This design was run with a modified .lib file in place of the original IHP SG13G2 PDK's. Gate delays, capacitances and power were changed (see the excerpt below), so these are not the results of the original IHP SG13G2. The PDK's .lef, .gds and wire RC files are unchanged.

[config.mk]
export PLATFORM = ihp-sg13g2
export DESIGN_NAME = proximity_alert
export DESIGN_NICKNAME = d
export VERILOG_FILES = /design/src/rtl/helmet_pkg.sv /design/src/rtl/beep_timer.sv /design/src/rtl/proximity_alert.sv
export SDC_FILE = /design/constraint.sdc
export NUM_CORES = 1
export LEC_CHECK = 0
export BUFFER_PORTS_ARGS = -buffer_cell sg13g2_buf_4
export CORE_ASPECT_RATIO = 1.1
export CORE_MARGIN = 25
export CORE_UTILIZATION = 63
export DETAILED_ROUTE_END_ITERATION = 10
export LIB_FILES = /design/modified/sg13g2_stdcell_typ_1p20V_25C.lib
export PLACE_DENSITY = 0.79
export SYNTH_ARGS = -nofsm -noshare
export SYNTH_HDL_FRONTEND = slang
export SYNTH_SLANG_ARGS = --single-unit
[constraint.sdc]
create_clock -name sys_clk -period 2.99 [get_ports sys_clk]
set_input_delay 0 -clock sys_clk [delete_from_list [all_inputs] [get_ports sys_clk]]
set_output_delay 0 -clock sys_clk [all_outputs]
set_load 0.005 [all_outputs]
[src/rtl/helmet_pkg.sv]
// -----------------------------------------------------------------------------
// helmet_pkg
//   Shared constants, the beep state encoding and the echo-to-distance helper
//   used by the proximity alert top and its beep timer.
// -----------------------------------------------------------------------------
package helmet_pkg;

    localparam int unsigned DIST_W   = 9;                  // distance width, cm
    localparam int unsigned SUM_W    = DIST_W + 2;         // 4-entry history sum
    localparam int unsigned PERIOD_W = DIST_W + 1;         // beep period, ms

    localparam logic [DIST_W-1:0] MAX_CM   = 9'd400;       // sensor range limit
    localparam logic [10:0]       RECIP_58 = 11'd1130;     // 65536 / 58 (us -> cm)

    localparam logic [DIST_W-1:0]   CONT_CM       = 9'd20; // continuous-tone limit
    localparam logic [PERIOD_W-1:0] BEEP_ON_MS    = 10'd20;
    localparam logic [PERIOD_W-1:0] MIN_PERIOD_MS = 10'd40;

    typedef enum logic [1:0] {
        BEEP_IDLE,
        BEEP_ON,
        BEEP_OFF,
        BEEP_CONT
    } beep_state_e;

    // Echo high time (us) to distance (cm): width * 1130 in a 27-bit product,
    // upper 11 bits kept, then clamped to the sensor range. A timed-out echo
    // reads as "nothing in range".
    function automatic logic [DIST_W-1:0] echo_to_cm(input logic [15:0] width_us,
                                                     input logic        timeout);
        logic [10:0] raw;
        raw = 11'(({11'b0, width_us} * {16'b0, RECIP_58}) >> 16);
        if (timeout || (raw > {2'b00, MAX_CM})) begin
            return MAX_CM;
        end
        return raw[DIST_W-1:0];
    endfunction

endpackage

[src/rtl/beep_timer.sv]
// -----------------------------------------------------------------------------
// beep_timer
//   Millisecond prescaler and the buzzer pattern FSM. The beep period follows
//   the obstacle distance (2 ms per cm, floor 40 ms, 20 ms on-time); very close
//   obstacles give a continuous tone.
//
//   sys_clk    in   clock, rising edge
//   sys_rst_n  in   asynchronous active-low reset
//   tick_us    in   1-cycle strobe per microsecond
//   near       in   proximity flag; 0 silences the buzzer
//   clear      in   stale-data override, forces IDLE
//   dist_cm    in   filtered distance, cm
//   ms_tick    out  1-cycle strobe per millisecond (combinational)
//   alert_out  out  registered buzzer drive
// -----------------------------------------------------------------------------
module beep_timer
    import helmet_pkg::*;
#(
    parameter int unsigned TICKS_PER_MS = 1000
) (
    input  logic              sys_clk,
    input  logic              sys_rst_n,
    input  logic              tick_us,
    input  logic              near,
    input  logic              clear,
    input  logic [DIST_W-1:0] dist_cm,
    output logic              ms_tick,
    output logic              alert_out
);

    localparam int unsigned US_W        = (TICKS_PER_MS > 1) ? $clog2(TICKS_PER_MS) : 1;
    localparam int unsigned US_LAST_INT = TICKS_PER_MS - 1;
    localparam logic [US_W-1:0] US_LAST = US_LAST_INT[US_W-1:0];

    logic [US_W-1:0]     us_cnt_q,  us_cnt_d;
    beep_state_e         state_q,   state_d;
    logic [PERIOD_W-1:0] elapsed_q, elapsed_d;   // ms since the last ON entry
    logic [PERIOD_W-1:0] period_q,  period_d;    // period latched at ON entry
    logic                alert_q,   alert_d;

    logic [PERIOD_W-1:0] elapsed_inc;
    logic [PERIOD_W-1:0] period_now;
    logic                dist_close;

    always_comb begin
        us_cnt_d = us_cnt_q;
        ms_tick  = 1'b0;
        if (tick_us) begin
            if (us_cnt_q == US_LAST) begin
                us_cnt_d = '0;
                ms_tick  = 1'b1;
            end else begin
                us_cnt_d = us_cnt_q + 1'b1;
            end
        end
    end

    assign elapsed_inc = elapsed_q + 1'b1;
    assign period_now  = ({dist_cm, 1'b0} < MIN_PERIOD_MS) ? MIN_PERIOD_MS
                                                           : {dist_cm, 1'b0};
    assign dist_close  = (dist_cm < CONT_CM);

    always_comb begin
        state_d   = state_q;
        elapsed_d = elapsed_q;
        period_d  = period_q;

        case (state_q)
            BEEP_IDLE: begin
                if (near) begin
                    elapsed_d = '0;
                    if (dist_close) begin
                        state_d  = BEEP_CONT;
                        period_d = MIN_PERIOD_MS;
                    end else begin
                        state_d  = BEEP_ON;
                        period_d = period_now;
                    end
                end
            end

            BEEP_ON: begin
                if (ms_tick) begin
                    elapsed_d = elapsed_inc;
                    if (elapsed_inc == BEEP_ON_MS) begin
                        state_d = BEEP_OFF;
                    end
                end
            end

            BEEP_OFF: begin
                if (ms_tick) begin
                    if (elapsed_inc >= period_q) begin
                        // Period boundary: re-decide between beeping and a
                        // continuous tone from the current distance.
                        elapsed_d = '0;
                        if (dist_close) begin
                            state_d  = BEEP_CONT;
                            period_d = MIN_PERIOD_MS;
                        end else begin
                            state_d  = BEEP_ON;
                            period_d = period_now;
                        end
                    end else begin
                        elapsed_d = elapsed_inc;
                    end
                end
            end

            BEEP_CONT: begin
                // Keep the period phase running so that leaving CONT resumes
                // beeping on a period boundary rather than immediately.
                if (ms_tick) begin
                    elapsed_d = (elapsed_inc >= period_q) ? '0 : elapsed_inc;
                end
                if (!dist_close) begin
                    state_d = BEEP_OFF;
                end
            end

            default: state_d = BEEP_IDLE;
        endcase

        if (!near || clear) begin
            state_d = BEEP_IDLE;
        end

        alert_d = (state_d == BEEP_ON) || (state_d == BEEP_CONT);
    end

    always_ff @(posedge sys_clk or negedge sys_rst_n) begin
        if (!sys_rst_n) begin
            us_cnt_q  <= '0;
            state_q   <= BEEP_IDLE;
            elapsed_q <= '0;
            period_q  <= MIN_PERIOD_MS;
            alert_q   <= 1'b0;
        end else begin
            us_cnt_q  <= us_cnt_d;
            state_q   <= state_d;
            elapsed_q <= elapsed_d;
            period_q  <= period_d;
            alert_q   <= alert_d;
        end
    end

    assign alert_out = alert_q;

endmodule

[src/rtl/proximity_alert.sv]
// -----------------------------------------------------------------------------
// proximity_alert
//   Ultrasonic echo to filtered distance, proximity flag with hysteresis and a
//   distance-dependent buzzer pattern. Pipeline: echo -> raw cm (1 cycle) ->
//   4-sample moving average (1 cycle) -> near flag (1 cycle). Data older than
//   STALE_MS invalidates the outputs and re-primes the filter.
//
//   sys_clk        in   clock, rising edge
//   sys_rst_n      in   asynchronous active-low reset
//   tick_us        in   1-cycle strobe per microsecond
//   echo_valid     in   1-cycle strobe: new measurement
//   echo_width_us  in   echo high time, us
//   echo_timeout   in   1 = no echo received
//   dist_cm        out  filtered distance, cm
//   dist_valid     out  dist_cm is fresh
//   near           out  obstacle-proximity flag
//   alert_out      out  buzzer drive
//
//   TICKS_PER_MS sets how many tick_us strobes make one millisecond.
// -----------------------------------------------------------------------------
module proximity_alert
    import helmet_pkg::*;
#(
    parameter int unsigned NEAR_CM      = 100,
    parameter int unsigned HYST_CM      = 10,
    parameter int unsigned STALE_MS     = 200,
    parameter int unsigned TICKS_PER_MS = 1000
) (
    input  logic              sys_clk,
    input  logic              sys_rst_n,
    input  logic              tick_us,
    input  logic              echo_valid,
    input  logic [15:0]       echo_width_us,
    input  logic              echo_timeout,
    output logic [DIST_W-1:0] dist_cm,
    output logic              dist_valid,
    output logic              near,
    output logic              alert_out
);

    localparam int unsigned EXIT_CM = NEAR_CM + HYST_CM;
    localparam logic [DIST_W:0] NEAR_TH = NEAR_CM[DIST_W:0];
    localparam logic [DIST_W:0] EXIT_TH = EXIT_CM[DIST_W:0];

    localparam int unsigned STALE_W = $clog2(STALE_MS + 1);
    localparam logic [STALE_W-1:0] STALE_LIM = STALE_MS[STALE_W-1:0];

    // Stage 1: converted sample.
    logic [DIST_W-1:0]  raw_q,       raw_d;
    logic               raw_valid_q, raw_valid_d;

    // Stage 2: moving-average history (circular, ptr_q marks the oldest).
    logic [DIST_W-1:0]  hist_q [4];
    logic [DIST_W-1:0]  hist_d [4];
    logic [SUM_W-1:0]   sum_q,       sum_d;
    logic [1:0]         ptr_q,       ptr_d;
    logic               prime_q,     prime_d;
    logic [DIST_W-1:0]  dist_cm_q,   dist_cm_d;
    logic               dist_valid_q, dist_valid_d;

    // Stage 3 and staleness.
    logic               near_q,      near_d;
    logic [STALE_W-1:0] stale_cnt_q, stale_cnt_d;
    logic               stale;
    logic               ms_tick;

    assign stale = (stale_cnt_q == STALE_LIM);

    // NOTE: every signal gets its default before any branch so no path leaves
    // one unassigned, which would otherwise infer a latch.
    always_comb begin
        raw_d        = raw_q;
        raw_valid_d  = echo_valid;
        hist_d       = hist_q;
        sum_d        = sum_q;
        ptr_d        = ptr_q;
        prime_d      = prime_q;
        dist_cm_d    = dist_cm_q;
        dist_valid_d = dist_valid_q;
        near_d       = near_q;
        stale_cnt_d  = stale_cnt_q;

        if (echo_valid) begin
            raw_d = echo_to_cm(echo_width_us, echo_timeout);
        end

        if (raw_valid_q) begin
            if (prime_q) begin
                // First sample after reset or stale fills the whole history so
                // the average starts at the measured value, not at zero.
                hist_d  = '{default: raw_q};
                sum_d   = {raw_q, 2'b00};
                ptr_d   = 2'd0;
                prime_d = 1'b0;
            end else begin
                hist_d[ptr_q] = raw_q;
                sum_d         = sum_q - {2'b00, hist_q[ptr_q]} + {2'b00, raw_q};
                ptr_d         = ptr_q + 2'd1;
            end
            dist_cm_d    = sum_d[SUM_W-1:2];
            dist_valid_d = 1'b1;
        end

        // Hysteresis band [NEAR_CM, NEAR_CM + HYST_CM) holds the last decision.
        if ({1'b0, dist_cm_q} < NEAR_TH) begin
            near_d = 1'b1;
        end else if ({1'b0, dist_cm_q} >= EXIT_TH) begin
            near_d = 1'b0;
        end
        if (!dist_valid_q) begin
            near_d = 1'b0;
        end

        if (echo_valid) begin
            stale_cnt_d = '0;
        end else if (ms_tick && !stale) begin
            stale_cnt_d = stale_cnt_q + 1'b1;
        end

        if (stale) begin
            dist_valid_d = 1'b0;
            near_d       = 1'b0;
            prime_d      = 1'b1;
        end
    end

    // NOTE: non-blocking assignments so every flop samples the pre-edge values
    // regardless of the order the statements appear in.
    always_ff @(posedge sys_clk or negedge sys_rst_n) begin
        if (!sys_rst_n) begin
            raw_q        <= '0;
            raw_valid_q  <= 1'b0;
            // NOTE: the history is a four-entry register array, not a RAM, so
            // it is reset along with the other flops.
            hist_q       <= '{default: '0};
            sum_q        <= '0;
            ptr_q        <= 2'd0;
            prime_q      <= 1'b1;
            dist_cm_q    <= '0;
            dist_valid_q <= 1'b0;
            near_q       <= 1'b0;
            stale_cnt_q  <= '0;
        end else begin
            raw_q        <= raw_d;
            raw_valid_q  <= raw_valid_d;
            hist_q       <= hist_d;
            sum_q        <= sum_d;
            ptr_q        <= ptr_d;
            prime_q      <= prime_d;
            dist_cm_q    <= dist_cm_d;
            dist_valid_q <= dist_valid_d;
            near_q       <= near_d;
            stale_cnt_q  <= stale_cnt_d;
        end
    end

    beep_timer #(
        .TICKS_PER_MS (TICKS_PER_MS)
    ) u_beep_timer (
        .sys_clk   (sys_clk),
        .sys_rst_n (sys_rst_n),
        .tick_us   (tick_us),
        .near      (near_q),
        .clear     (stale),
        .dist_cm   (dist_cm_q),
        .ms_tick   (ms_tick),
        .alert_out (alert_out)
    );

    assign dist_cm    = dist_cm_q;
    assign dist_valid = dist_valid_q;
    assign near       = near_q;

endmodule
[ihp-sg13g2_excerpts/config.mk]
# From ihp-sg13g2/config.mk (excerpt)
# A value set with ?= is a default, which the design's own settings replace.
export DONT_USE_CELLS += \
sg13g2_lgcp_1 \
sg13g2_sighold \
sg13g2_slgcp_1 \
sg13g2_dfrbp_2
export IO_PLACER_V ?= Metal2
export IO_PLACER_H ?= Metal3
export MIN_ROUTING_LAYER    ?= Metal2
export MAX_ROUTING_LAYER    ?= Metal5
[ihp-sg13g2_excerpts/tech.lef]
# From ihp-sg13g2/lef/sg13g2_tech.lef (excerpt)
LAYER Metal1
  TYPE ROUTING ;
  DIRECTION HORIZONTAL ;
  PITCH 0.42 ;
  WIDTH 0.16 ;
END Metal1
LAYER Metal2
  TYPE ROUTING ;
  DIRECTION VERTICAL ;
  PITCH 0.48 ;
  WIDTH 0.20 ;
END Metal2
LAYER Metal3
  TYPE ROUTING ;
  DIRECTION HORIZONTAL ;
  PITCH 0.42 ;
  WIDTH 0.20 ;
END Metal3
LAYER Metal4
  TYPE ROUTING ;
  DIRECTION VERTICAL ;
  PITCH 0.48 ;
  WIDTH 0.20 ;
END Metal4
LAYER Metal5
  TYPE ROUTING ;
  DIRECTION HORIZONTAL ;
  PITCH 0.42 ;
  WIDTH 0.20 ;
END Metal5
# From ihp-sg13g2/lef/sg13g2_stdcell.lef (excerpt)
SITE CoreSite
  CLASS CORE ;
  SIZE 0.48 BY 3.78 ;
END CoreSite
[ihp-sg13g2_excerpts/setRC.tcl]
# From ihp-sg13g2/setRC.tcl (excerpt)
# Resistance in kohm and capacitance in pF, per um of wire. Final timing uses extracted values instead.
set_layer_rc -layer Metal2 -resistance 2.53519E-03 -capacitance 1.69121E-04
set_layer_rc -layer Metal3 -resistance 1.54329E-03 -capacitance 1.82832E-04
set_layer_rc -layer Metal4 -resistance 6.31424E-04 -capacitance 1.66454E-04
set_layer_rc -layer Metal5 -resistance 6.84051E-04 -capacitance 8.57431E-05
set_wire_rc -signal -resistance 2.07259E-03 -capacitance 1.73072E-04
set_wire_rc -clock -resistance 2.48603E-03 -capacitance 1.44812E-04
[ihp-sg13g2_excerpts/modified/cells.lib]
/* modified .lib (not the original values) */
/* Excerpt of the modified library that the flow read. Cells: for some kinds of gate, the type with
   the most instances after synthesis of the first run. Some cells of the worst setup path after
   synthesis of the first run are included. Delay tables are given for some arcs of that path, cut
   to the rows and columns near its slews and loads. Where several tables fit an arc's edges, the
   slowest sets its delay; tables that set no delay on this path are left out. The other tables are
   samples, cut to their first index points. Everything else is left out. */
/* /design/modified/sg13g2_stdcell_typ_1p20V_25C.lib (modified) */
library (sg13g2_stdcell_typ_1p20V_25C) {
  delay_model : table_lookup;
  capacitive_load_unit (1,pf);
  leakage_power_unit : "1pW";
  time_unit : "1ns";
  voltage_unit : "1V";
  nom_voltage : 1.2;
  power_lut_template (POWER_7x7ds1) {
    variable_1 : input_transition_time;
    variable_2 : total_output_net_capacitance;
  }
  lu_table_template (TIMING_DELAY_7x7ds1) {
    variable_1 : input_net_transition;
    variable_2 : total_output_net_capacitance;
  }
  power_lut_template (passive_POWER_7x1ds1) {
    variable_1 : input_transition_time;
  }
  cell (sg13g2_a21oi_1) {
    area : 9.072;
    cell_leakage_power : 204.914;
    pin (Y) {
      direction : "output";
      function : "!((A1*A2)+B1)";
      max_capacitance : 0.3;
      timing () {
        related_pin : "B1";
        timing_sense : negative_unate;
        timing_type : combinational;
        when : "(A1 * !A2)";
        cell_rise (TIMING_DELAY_7x7ds1) {
          index_1 ("0.0186, 0.0966");
          index_2 ("0.001, 0.0234");
          values ( \
            "0.0384991, 0.154757", \
            "0.0621826, 0.185414" \
          );
        }
      }
    }
    pin (A1) {
      direction : "input";
      capacitance : 0.00328517;
    }
    pin (A2) {
      direction : "input";
      capacitance : 0.00332394;
    }
    pin (B1) {
      direction : "input";
      capacitance : 0.00313734;
    }
  }
  cell (sg13g2_and2_1) {
    area : 9.072;
    cell_leakage_power : 191.278;
    pin (X) {
      direction : "output";
      function : "(A*B)";
      max_capacitance : 0.3;
      timing () {
        related_pin : "A";
        timing_sense : positive_unate;
        timing_type : combinational;
        cell_rise (TIMING_DELAY_7x7ds1) {
          index_1 ("0.0186, 0.0966, 0.174");
          index_2 ("0.001, 0.0234");
          values ( \
            "0.052375, 0.106715", \
            "0.0778049, 0.132914", \
            "0.0944927, 0.150254" \
          );
        }
      }
    }
    pin (A) {
      direction : "input";
      capacitance : 0.00231373;
    }
    pin (B) {
      direction : "input";
      capacitance : 0.00230787;
    }
  }
  cell (sg13g2_buf_1) {
    area : 7.2576;
    cell_leakage_power : 207.396;
    pin (X) {
      direction : "output";
      function : "A";
      max_capacitance : 0.3;
    }
    pin (A) {
      direction : "input";
      capacitance : 0.00196915;
    }
  }
  cell (sg13g2_buf_2) {
    area : 9.072;
    pin (X) {
      direction : "output";
      function : "A";
      max_capacitance : 0.6;
      timing () {
        related_pin : "A";
        timing_sense : positive_unate;
        timing_type : combinational;
        cell_fall (TIMING_DELAY_7x7ds1) {
          index_1 ("0.0186, 0.0966");
          index_2 ("0.001, 0.0468, 0.078");
          values ( \
            "0.0702049, 0.140953, 0.181362", \
            "0.111928, 0.184171, 0.224678" \
          );
        }
      }
    }
    pin (A) {
      direction : "input";
      capacitance : 0.00227876;
    }
  }
  cell (sg13g2_dfrbpq_1) {
    area : 48.9888;
    cell_leakage_power : 633.04;
    pin (Q) {
      direction : "output";
      function : "IQ";
      max_capacitance : 0.3;
      timing () {
        related_pin : "CLK";
        timing_sense : non_unate;
        timing_type : rising_edge;
        cell_rise (TIMING_DELAY_7x7ds1) {
          index_1 ("0.0186, 0.0966");
          index_2 ("0.001, 0.0234");
          values ( \
            "0.137555, 0.194969", \
            "0.170617, 0.228538" \
          );
        }
      }
    }
    pin (CLK) {
      direction : "input";
      capacitance : 0.00238192;
      internal_power () {
        rise_power (passive_POWER_7x1ds1) {
          index_1 ("0.0186, 0.0966, 0.174");
          values ( \
            "0.00751182, 0.00724914, 0.00726709" \
          );
        }
      }
    }
    pin (D) {
      direction : "input";
      capacitance : 0.00122087;
    }
    pin (RESET_B) {
      direction : "input";
      capacitance : 0.00437453;
    }
    ff (IQ,IQN) {
      clear : "RESET_B'";
      clocked_on : "CLK";
      next_state : "D";
    }
  }
  cell (sg13g2_inv_1) {
    area : 5.4432;
    cell_leakage_power : 100.805;
    pin (Y) {
      direction : "output";
      function : "!(A)";
      max_capacitance : 0.3;
      timing () {
        related_pin : "A";
        timing_sense : negative_unate;
        timing_type : combinational;
        cell_rise (TIMING_DELAY_7x7ds1) {
          index_1 ("0.0186, 0.0966, 0.174");
          index_2 ("0.001, 0.0234");
          values ( \
            "0.0203591, 0.0840479", \
            "0.0394351, 0.126105", \
            "0.0489647, 0.15942" \
          );
        }
      }
    }
    pin (A) {
      direction : "input";
      capacitance : 0.00237998;
    }
  }
  cell (sg13g2_mux2_1) {
    area : 18.144;
    cell_leakage_power : 258.656;
    pin (X) {
      direction : "output";
      function : "(!S*A0)+(S*A1)";
      max_capacitance : 0.3;
    }
    pin (A0) {
      direction : "input";
      capacitance : 0.00228005;
    }
    pin (A1) {
      direction : "input";
      capacitance : 0.00236538;
    }
    pin (S) {
      direction : "input";
      capacitance : 0.00414125;
    }
  }
  cell (sg13g2_mux4_1) {
    area : 38.1024;
    pin (X) {
      direction : "output";
      function : "(A0*(!S0*!S1))+(A1*(S0*!S1))+(A2*(!S0*S1))+(A3*(S0*S1))";
      max_capacitance : 0.3;
      timing () {
        related_pin : "S0";
        timing_sense : negative_unate;
        timing_type : combinational;
        when : "(A2 * !A3 * S1)";
        cell_fall (TIMING_DELAY_7x7ds1) {
          index_1 ("0.0186, 0.0966");
          index_2 ("0.001, 0.0234");
          values ( \
            "0.20068, 0.284052", \
            "0.241461, 0.324688" \
          );
        }
      }
    }
    pin (A0) {
      direction : "input";
      capacitance : 0.00228157;
    }
    pin (A1) {
      direction : "input";
      capacitance : 0.00226299;
    }
    pin (A2) {
      direction : "input";
      capacitance : 0.00228046;
    }
    pin (A3) {
      direction : "input";
      capacitance : 0.0023311;
    }
    pin (S0) {
      direction : "input";
      capacitance : 0.006764;
    }
    pin (S1) {
      direction : "input";
      capacitance : 0.0041148;
    }
  }
  cell (sg13g2_nand2_1) {
    area : 7.2576;
    cell_leakage_power : 159.241;
    pin (Y) {
      direction : "output";
      function : "!(A*B)";
      max_capacitance : 0.3;
      timing () {
        related_pin : "B";
        timing_sense : negative_unate;
        timing_type : combinational;
        cell_fall (TIMING_DELAY_7x7ds1) {
          index_1 ("0.0186, 0.0966, 0.174");
          index_2 ("0.001, 0.0234, 0.039");
          values ( \
            "0.0343597, 0.125612, 0.188022", \
            "0.0585005, 0.161759, 0.224937", \
            "0.0724918, 0.192432, 0.258722" \
          );
        }
      }
    }
    pin (A) {
      direction : "input";
      capacitance : 0.00245304;
    }
    pin (B) {
      direction : "input";
      capacitance : 0.0025314;
    }
  }
  cell (sg13g2_nor2_1) {
    area : 7.2576;
    cell_leakage_power : 127.702;
    pin (Y) {
      direction : "output";
      function : "!(A+B)";
      max_capacitance : 0.3;
    }
    pin (A) {
      direction : "input";
      capacitance : 0.00328393;
    }
    pin (B) {
      direction : "input";
      capacitance : 0.00315258;
    }
  }
  cell (sg13g2_nor2b_1) {
    area : 9.072;
    pin (Y) {
      direction : "output";
      function : "!(A+!B_N)";
      max_capacitance : 0.3;
      timing () {
        related_pin : "B_N";
        timing_sense : positive_unate;
        timing_type : combinational;
        cell_fall (TIMING_DELAY_7x7ds1) {
          index_1 ("0.0186, 0.0966");
          index_2 ("0.001, 0.0234");
          values ( \
            "0.0807323, 0.154699", \
            "0.126484, 0.202068" \
          );
        }
      }
    }
    pin (A) {
      direction : "input";
      capacitance : 0.00315736;
    }
    pin (B_N) {
      direction : "input";
      capacitance : 0.0024472;
    }
  }
  cell (sg13g2_o21ai_1) {
    area : 9.072;
    cell_leakage_power : 210.222;
    pin (Y) {
      direction : "output";
      function : "!((A1+A2)*B1)";
      max_capacitance : 0.3;
      timing () {
        related_pin : "A1";
        timing_sense : negative_unate;
        timing_type : combinational;
        cell_rise (TIMING_DELAY_7x7ds1) {
          index_1 ("0.0186, 0.0966");
          index_2 ("0.001, 0.0234");
          values ( \
            "0.070852, 0.237045", \
            "0.101069, 0.271394" \
          );
        }
      }
      internal_power () {
        related_pin : "B1";
        rise_power (POWER_7x7ds1) {
          index_1 ("0.0186, 0.0966, 0.174");
          index_2 ("0.001, 0.0234, 0.039");
          values ( \
            "0.00100116, 0.00130476, 0.00130026", \
            "0.000910496, 0.00116523, 0.00118827", \
            "0.000998151, 0.00107972, 0.00116032" \
          );
        }
      }
    }
    pin (A1) {
      direction : "input";
      capacitance : 0.00316926;
    }
    pin (A2) {
      direction : "input";
      capacitance : 0.00314016;
    }
    pin (B1) {
      direction : "input";
      capacitance : 0.00301705;
    }
  }
  cell (sg13g2_or2_1) {
    area : 9.072;
    cell_leakage_power : 110.299;
    pin (X) {
      direction : "output";
      function : "(A+B)";
      max_capacitance : 0.3;
    }
    pin (A) {
      direction : "input";
      capacitance : 0.00214781;
    }
    pin (B) {
      direction : "input";
      capacitance : 0.00199849;
    }
  }
  cell (sg13g2_or3_1) {
    area : 12.7008;
    pin (X) {
      direction : "output";
      function : "(A+B+C)";
      max_capacitance : 0.3;
      timing () {
        related_pin : "A";
        timing_sense : positive_unate;
        timing_type : combinational;
        cell_fall (TIMING_DELAY_7x7ds1) {
          index_1 ("0.0186, 0.0966");
          index_2 ("0.001, 0.0234");
          values ( \
            "0.15158, 0.237016", \
            "0.182369, 0.267982" \
          );
        }
      }
    }
    pin (A) {
      direction : "input";
      capacitance : 0.00225698;
    }
    pin (B) {
      direction : "input";
      capacitance : 0.00219904;
    }
    pin (C) {
      direction : "input";
      capacitance : 0.00209068;
    }
  }
  cell (sg13g2_xnor2_1) {
    area : 14.5152;
    cell_leakage_power : 241.511;
    pin (Y) {
      direction : "output";
      function : "!(A^B)";
      max_capacitance : 0.3;
      timing () {
        related_pin : "A";
        timing_sense : non_unate;
        timing_type : combinational;
        cell_rise (TIMING_DELAY_7x7ds1) {
          index_1 ("0.0186, 0.0966");
          index_2 ("0.001, 0.0234, 0.039");
          values ( \
            "0.0533082, 0.182687, 0.27082", \
            "0.080299, 0.214211, 0.302701" \
          );
        }
      }
      internal_power () {
        related_pin : "B";
        rise_power (POWER_7x7ds1) {
          index_1 ("0.0186, 0.0966, 0.174");
          index_2 ("0.001, 0.0234");
          values ( \
            "0.00453416, 0.00451531", \
            "0.00434196, 0.00443182", \
            "0.00434514, 0.00443976" \
          );
        }
      }
    }
    pin (A) {
      direction : "input";
      capacitance : 0.00455365;
    }
    pin (B) {
      direction : "input";
      capacitance : 0.00412153;
    }
  }
}
Results with the modified .lib:
## The excerpt's cells in the synthesized netlist of the first run

Cells by type:

| cell type | number | total area (um2) |
|---|---|---|
| o21ai_1 | 157 | 1424.3 |
| nor2_1 | 119 | 863.7 |
| nand2_1 | 117 | 849.1 |
| xnor2_1 | 115 | 1669.2 |
| a21oi_1 | 111 | 1007.0 |
| dfrbpq_1 | 101 | 4947.9 |
| buf_1 | 84 | 609.6 |
| inv_1 | 73 | 397.4 |
| and2_1 | 39 | 353.8 |
| mux2_1 | 37 | 671.3 |
| nor2b_1 | 34 | 308.4 |
| buf_2 | 33 | 299.4 |
| or2_1 | 25 | 226.8 |
| mux4_1 | 8 | 304.8 |
| or3_1 | 7 | 88.9 |
| types not in the excerpt (20) | 329 | 3957.5 |
| total | 1389 | 17979.2 |

## Slew, load and delay along the worst setup path after synthesis of the first run

No wires, ideal clock.

- Path kind: flip-flop to flip-flop
- Launch clock arrival: 0.0000 ns

Arc by arc:

| cell type | arc | edge in and out | input slew (ns) | fanout | output load (pF) | arc delay (ns) | output arrival (ns) |
|---|---|---|---|---|---|---|---|
| dfrbpq_1 | CLK->Q | rise->rise | 0.0000 | 1 | 0.0034 | 0.1357 | 0.1357 |
| buf_4 | A->X | rise->rise | 0.0231 | 7 | 0.0387 | 0.1196 | 0.2554 |
| mux4_1 | S0->X | rise->fall | 0.0633 | 4 | 0.0129 | 0.2682 | 0.5235 |
| nor2b_1 | A->Y | fall->rise | 0.0707 | 3 | 0.0088 | 0.1366 | 0.6601 |
| o21ai_1 | A2->Y | rise->fall | 0.1343 | 1 | 0.0022 | 0.0796 | 0.7396 |
| buf_2 | A->X | fall->fall | 0.0502 | 6 | 0.0167 | 0.1116 | 0.8513 |
| nand3_1 | A->Y | fall->rise | 0.0452 | 1 | 0.0027 | 0.0382 | 0.8894 |
| nand4_1 | C->Y | rise->fall | 0.0412 | 1 | 0.0022 | 0.0946 | 0.9841 |
| buf_2 | A->X | fall->fall | 0.0662 | 5 | 0.0158 | 0.1188 | 1.1029 |
| o21ai_1 | A1->Y | fall->rise | 0.0443 | 4 | 0.0119 | 0.1625 | 1.2654 |
| a22oi_1 | A1->Y | rise->fall | 0.1647 | 1 | 0.0022 | 0.0876 | 1.3531 |
| or3_1 | A->X | fall->fall | 0.0571 | 1 | 0.0022 | 0.1715 | 1.5246 |
| buf_2 | A->X | fall->fall | 0.0368 | 6 | 0.0156 | 0.1025 | 1.6271 |
| a21oi_1 | B1->Y | fall->rise | 0.0429 | 1 | 0.0022 | 0.0520 | 1.6791 |
| or4_1 | D->X | rise->rise | 0.0429 | 2 | 0.0072 | 0.0998 | 1.7789 |
| nand2_1 | B->Y | rise->fall | 0.0503 | 3 | 0.0098 | 0.0820 | 1.8608 |
| o21ai_1 | A1->Y | fall->rise | 0.0699 | 1 | 0.0034 | 0.1086 | 1.9695 |
| a21oi_1 | A2->Y | rise->fall | 0.0783 | 3 | 0.0078 | 0.0840 | 2.0535 |
| nor2b_1 | B_N->Y | fall->fall | 0.0610 | 2 | 0.0044 | 0.1170 | 2.1705 |
| or3_1 | B->X | fall->fall | 0.0542 | 1 | 0.0024 | 0.1662 | 2.3367 |
| nand3b_1 | B->Y | fall->rise | 0.0376 | 1 | 0.0012 | 0.0359 | 2.3726 |

- Arrival time: 2.3726 ns
- Data required time: 2.8847 ns
- Path slack: 0.5121 ns

Results with the modified .lib:
==> results of run 1 <==
metrics by stage:
step / instance area, um2 / utilization
detailed placement: 18100 / 0.650
floorplan: 18000 / -
global placement: 18100 / 0.650
global route: 19100 / 0.686
CTS: 19000 / 0.681
finish: 19100 / 0.686
synthesized netlist by cell type, drive strengths merged (25+ instances only):
| cell | number | area [um2] |
|---|---|---|
| inv | 73 | 397 |
| nor3 | 40 | 377 |
| nor2b | 36 | 334 |
| xor2 | 39 | 566 |
| and2 | 39 | 354 |
| nor2 | 122 | 896 |
| a221oi | 29 | 421 |
| o21ai | 157 | 1420 |
| or2 | 25 | 227 |
| a22oi | 39 | 423 |
| mux2 | 37 | 671 |
| nand2 | 117 | 849 |
| nand3 | 42 | 381 |
| a21o | 40 | 508 |
| buf | 132 | 1200 |
| a21oi | 111 | 1010 |
| xnor2 | 115 | 1670 |
| dfrbpq | 101 | 4950 |
power by group:
group          total, uW  internal (uW)  switching [uW]
Sequential          1920           1680             243
Clock               1040            681             360
Combinational       3290           1280            2010
flip-flops by register name, summed over array words and instances (netlist names):
signal	flops
hist_q	36
sum_q	11
u_beep_timer.elapsed_q	10
u_beep_timer.us_cnt_q	10
raw_q	9
u_beep_timer.period_q	9
stale_cnt_q	8
ptr_q	2
u_beep_timer.state_q	2
dist_valid	1
near	1
prime_q	1
raw_valid_q	1
layer usage:
layer | global-route usage | wire length (um) | vias up
Metal5 | 0 | 24 | -
Metal2 | 0.260 | 18900 | 4383
Metal3 | 0.122 | 12900 | 373
Metal4 | 0.00266 | 2240 | 4
Metal1 | - | - | 4967
layout make-up:
cell class	instances	area, um2	area share
repair buffers	168	1500	0.0785
flip-flops and latches	101	4950	0.259
clock buffers	17	749	0.0392
multi-input cells	1083	11500	0.599
clock inverters	11	59.9	0.00313
inverters	73	397	0.0208
worst paths after layout:
kind	startpoint	end	slack, ns	cells after the start
min reg2reg	u_beep_timer.us_cnt_q[2]	u_beep_timer.us_cnt_q[2]	0.25	1
max in group asynchronous	sys_rst_n	u_beep_timer.period_q[8]	1.78	5
max	ptr_q[0]	sum_q[9]	0.14	18
max reg2reg	ptr_q[0]	sum_q[9]	0.14	18
min	echo_timeout	raw_q[8]	0.06	4
min in group asynchronous	sys_rst_n	hist_q[20]	0.32	2
kinds of logic after synthesis:
family,share of synthesized area
XOR/XNOR,0.124
buffers and inverters,0.0890
AO/OA/AOI/OAI,0.210
flip-flops,0.275
AND/OR/NAND/NOR,0.247
multiplexers,0.0543
timing repair:
item                                    CTS  global route
pin swaps                                 1             7
setup buffers                             2            13
hold endpoints to repair                 12             0
endpoints found under the setup margin    1            11
gates resized for setup                   0             7
hold buffers                              3             0
worst register-to-register path, stage by stage, from the launching register on:
cell      delay [ns]
dfrbpq_2        0.22
mux4_1          0.30
buf_1           0.11
o21ai_1         0.18
a22oi_1         0.12
nand3_1         0.06
nand4_1         0.12
buf_2           0.15
a221oi_1        0.21
nand2_1         0.15
o21ai_1         0.25
nor3_1          0.13
nand3b_1        0.18
nand4_1         0.07
a21o_1          0.07
o21ai_1         0.10
nor2b_2         0.14
or3_1           0.14
nand3b_1        0.07
==> results_dict.tcl, run 1 <==
set metrics [dict create \
    outcome "finished, violations left" \
    violations "max-fanout violations" \
    ant_nets 0 \
    start_util 0.645 \
    grt_overflow_total 0 \
    htree_num_levels 4 \
    syn_inst 1389 \
    layout_common_cells "o21ai_1 (157), buf_1 (121), nor2_1 (118), nand2_1 (117), xnor2_1 (115)" \
    portBuffers 32 \
    slowest_delay_ns 0.29 \
    critPathMaxFanout 6 \
    pre_cts_slack_ns 0.0350 \
    ys_seq_area_frac 0.275 \
    synthFlopType "dfrbpq_1" \
    drv_slew 0 \
    path_buf_inv 2 \
    final_common_cell "o21ai_1" \
    grt_pass1_wl_mm 54.6 \
    wl_per_cell_um 23.4 \
    synth_area_mm2 0.0180 \
    clockBufferDepth 2 \
    cts.sinks 101 \
    timing.final.ws_setup_ns 0.143 \
    cp_top_family "simple AND/OR/NAND/NOR gates" \
    dp.cells 1407 \
    grt.total_usage 0.0920 \
    cts_made_buffers 17 \
    nWellTaps 0 \
    ys_types 35 \
    fin_crit_ns 2.85 \
    clk_pin_slew_worst_paths_ns 0.03 \
    tightest_slew_ns 0.520 \
    fillers 1405 \
    final_hold_viol_count 0 \
    slew_headroom 0.793 \
    worstPathArrival_ns 3.07 \
    required_ns 3.21 \
    drc 0 \
    dp_hpwl_mm 26.7 \
    antenna_cells 0 \
    syn_to_final_growth_pct 6.31 \
    ctsRootBufferMaster "buf_8" \
    dr.pass1.iters 5 \
    start_kind "flop" \
    die_h_um 227 \
    grt_start_max_net_pins 17 \
    synth-seq-cells 101 \
    antenna_found_initial 0 \
    drive_above_1_share 0.0537 \
    p_per_area_mw_per_mm2 327 \
    setup_violations 0 \
    num_vias 9727 \
    layoutNonFillerInstCount 1453 \
    synth_fp_nets 1410 \
    globalplace.congestion 0.499 \
    endpoint_kind "flop" \
    leakagePower_uw 0.925 \
    rows 46 \
    coreArea_mm2 0.0279 \
    die_width_um 211 \
    hold_ws_ns 0.0586 \
    drtIter0Drc 674 \
    fin_tns_setup_ns 0 \
    peakVddDrop_mv 4.65 \
    criticalPathCategory "flop to flop" \
    cts_tree "built" \
    hp-class "input port to flop" \
    viasPerCell 6.69 \
    clk_latency_ns 0.33 \
    finClkSkew_ns 0.00559 \
    top_level_ports 33 \
    synth_warnings 1 \
    drt_wl_total_mm 34.0 \
    syn_area_per_cell_um2 12.9 \
    path_cells "mux4_1 > buf_1 > o21ai_1 > a22oi_1 > nand3_1 > nand4_1 > buf_2 > a221oi_1 > nand2_1 > o21ai_1 > nor3_1 > nand3b_1 > nand4_1 > a21o_1 > o21ai_1 > nor2b_2 > or3_1 > nand3b_1" \
    final_nets 1465 \
    dieArea_mm2 0.0480 \
    grt_pass1_vias 9075 \
    cp_slowest_cell "mux4_1" \
    drv_cap 0 \
    fmax_ghz 0.351 \
    finalPower_uw 6260 \
    drv_fanout 1 \
    cpMostUsedCell "o21ai_1" \
    period_share 0.952 \
]
(Power assumes the default switching activity.)
==> inputs of run 2 (changes only) <==
Settings changed: CTS_CLUSTER_DIAMETER set to 100, TNS_END_PERCENT set to 1.
Clock period 2.99 ns to 3.15 ns, I/O delays scaled along.
Results with the modified .lib:
==> run 2 against run 1 <==
Against the previous run:
- sequential share of layout area rose by 0.14 points
- core utilization decreased by 0.39 points
- critical endpoint unchanged
- clock power is 5% lower
- worst setup slack better by 0.015 ns
- critical path type unchanged
- largest cell class unchanged
- worst hold slack got worse by 0.0018 ns
- the run still ends with max-fanout violations unresolved
- final area shrank 0.57%
- largest power group unchanged
- combinational power shrank 8.2%
==> results_dict.tcl, run 2 (same netlist as run 1, synthesis figures left out) <==
set metrics [dict create \
    grt_pass1_vias 9075 \
    dp.cells 1403 \
    register_area_mm2 0.00495 \
    htree_num_levels 4 \
    dr.pass1.iters 5 \
    num_vias 9684 \
    ant_nets 0 \
    path_buf_inv 2 \
    layout_common_cells "o21ai_1 (157), nor2_1 (118), nand2_1 (117), buf_1 (117), xnor2_1 (115)" \
    fillers 1388 \
    layoutNonFillerInstCount 1441 \
    slowest_delay_ns 0.33 \
    final_common_cell "o21ai_1" \
    drv_cap 0 \
    coreArea_mm2 0.0279 \
    worstPathArrival_ns 3.21 \
    path_cells "mux4_1 > xnor2_1 > o21ai_1 > buf_1 > nand3_1 > nand4_1 > buf_1 > a221oi_1 > nand2_1 > o21ai_1 > nor2_2 > a21o_1 > and2_1 > a21oi_1 > a21oi_1 > nor2b_2 > or3_1 > nand3b_1" \
    multiInputGateArea_mm2 0.0115 \
    cp_top_family "compound AO/OA/AOI/OAI gates" \
    globalplace.congestion 0.494 \
    grt_start_max_net_pins 17 \
    clk_pin_slew_worst_paths_ns 0.03 \
    cts_tree "built" \
    antenna_found_initial 0 \
    highest_layer "Metal5" \
    clk_latency_ns 0.33 \
    violations "max-fanout violations" \
    antenna_cells 0 \
    slew_headroom 0.759 \
    outcome "finished, violations left" \
    rows 46 \
    die_width_um 211 \
    grt_pass1_wl_mm 54.6 \
    portBuffers 32 \
    drive_above_1_share 0.0472 \
    syn_to_final_growth_pct 5.70 \
    endpoint_kind "flop" \
    grt_overflow_total 0 \
    start_kind "flop" \
    cp_slowest_cell "mux4_1" \
    criticalPathCategory "flop to flop" \
    wl_per_cell_um 23.1 \
    tightest_slew_ns 0.604 \
    drv_fanout 1 \
    fin_crit_ns 2.99 \
    dr_wl_metal3_mm 12.7 \
    drt_wl_total_mm 33.2 \
    drv_slew 0 \
    ctsRootBufferMaster "buf_8" \
    grt.total_usage 0.0924 \
    final_nets 1453 \
    cts.sinks 101 \
    hold_ws_ns 0.0567 \
    cts_made_buffers 17 \
    dp_hpwl_mm 26.6 \
    period_share 0.950 \
    required_ns 3.37 \
    peakVddDrop_mv 3.56 \
    drtIter0Drc 653 \
    final_hold_viol_count 0 \
    leakagePower_uw 0.938 \
    critPathMaxFanout 6 \
    drc 0 \
    finClkSkew_ns 0.00608 \
    top_regs "hist_q x36, sum_q x11" \
    nWellTaps 0 \
    largest_reg_flops 36 \
    start_util 0.645 \
    hp-class "input port to flop" \
    p_per_area_mw_per_mm2 306 \
    wl_metal2_mm 18.1 \
    fin_tns_setup_ns 0 \
    largest_register "hist_q" \
    viasPerCell 6.72 \
    setup_violations 0 \
    wl_metal4_mm 2.33 \
    die_h_um 227 \
    dieArea_mm2 0.0480 \
    fmax_ghz 0.334 \
    clockBufferDepth 2 \
    top_level_ports 33 \
]
-- run 2: changes by cell type in the layout (fill, tap and decap cells not counted), sizes merged --
cell,previous run,this run
buf,182,170
-- run 2: what timing repair did --
action | 4_1_cts | 5_1_grt
setup buffers | 0 | 7
hold buffers | 3 | 0
endpoints found under the hold margin | 11 | 0
endpoints found under the setup margin | 0 | 3
resized for setup | 0 | 6
-- run 2: path summary, 6_finish.rpt --
| kind | cells past startpoint | end | startpoint | slack (ns) |
|---|---|---|---|---|
| setup / recovery | 18 | sum_q[9] | ptr_q[0] | 0.16 |
| hold / removal | 4 | raw_q[8] | echo_timeout | 0.06 |
| setup reg to reg | 18 | sum_q[9] | ptr_q[0] | 0.16 |
| hold reg to reg | 1 | u_beep_timer.us_cnt_q[1] | u_beep_timer.us_cnt_q[1] | 0.25 |
| max in group asynchronous | 6 | stale_cnt_q[7] | sys_rst_n | 1.87 |
| min in group asynchronous | 2 | hist_q[29] | sys_rst_n | 0.31 |
-- run 2: routing by layer --
layer,global-route usage,up-vias
Metal5,0,-
Metal2,0.256,4366
Metal3,0.125,385
Metal4,0.00449,4
Metal1,-,4929
-- run 2: per-stage QoR --
step	total power, uW	util	area [um2]	setup slack, ns
2_1_floorplan	4140	-	18000	0.672
3_3_place_gp	4650	0.648	18100	0.135
3_5_place_dp	4730	0.648	18100	0.173
4_1_cts	5750	0.679	18900	0.194
5_1_grt	6310	0.682	19000	-0.0170
6_report	5820	0.682	19000	0.158
-- run 2: area by class of cell --
type | instances | share of cell area
multi-input combinational | 1083 | 0.602
inverter | 73 | 0.0209
clock inverter | 11 | 0.00315
timing repair buffer | 156 | 0.0736
sequential | 101 | 0.260
clock buffer | 17 | 0.0394
-- run 2: worst register-to-register path, stage delays in order (launching register included) --
cell and delay [ns]:
dfrbpq_1 0.25, mux4_1 0.33, xnor2_1 0.17, o21ai_1 0.21
buf_1 0.13, nand3_1 0.04, nand4_1 0.17, buf_1 0.15
a221oi_1 0.19, nand2_1 0.14, o21ai_1 0.24, nor2_2 0.13
a21o_1 0.12, and2_1 0.07, a21oi_1 0.07, a21oi_1 0.10
nor2b_2 0.16, or3_1 0.18, nand3b_1 0.04
-- run 2: report_power, final --
group | switching [uW] | internal, uW | total [uW]
sequential | 224 | 1590 | 1820
clock | 338 | 647 | 986
combinational | 1860 | 1160 | 3020
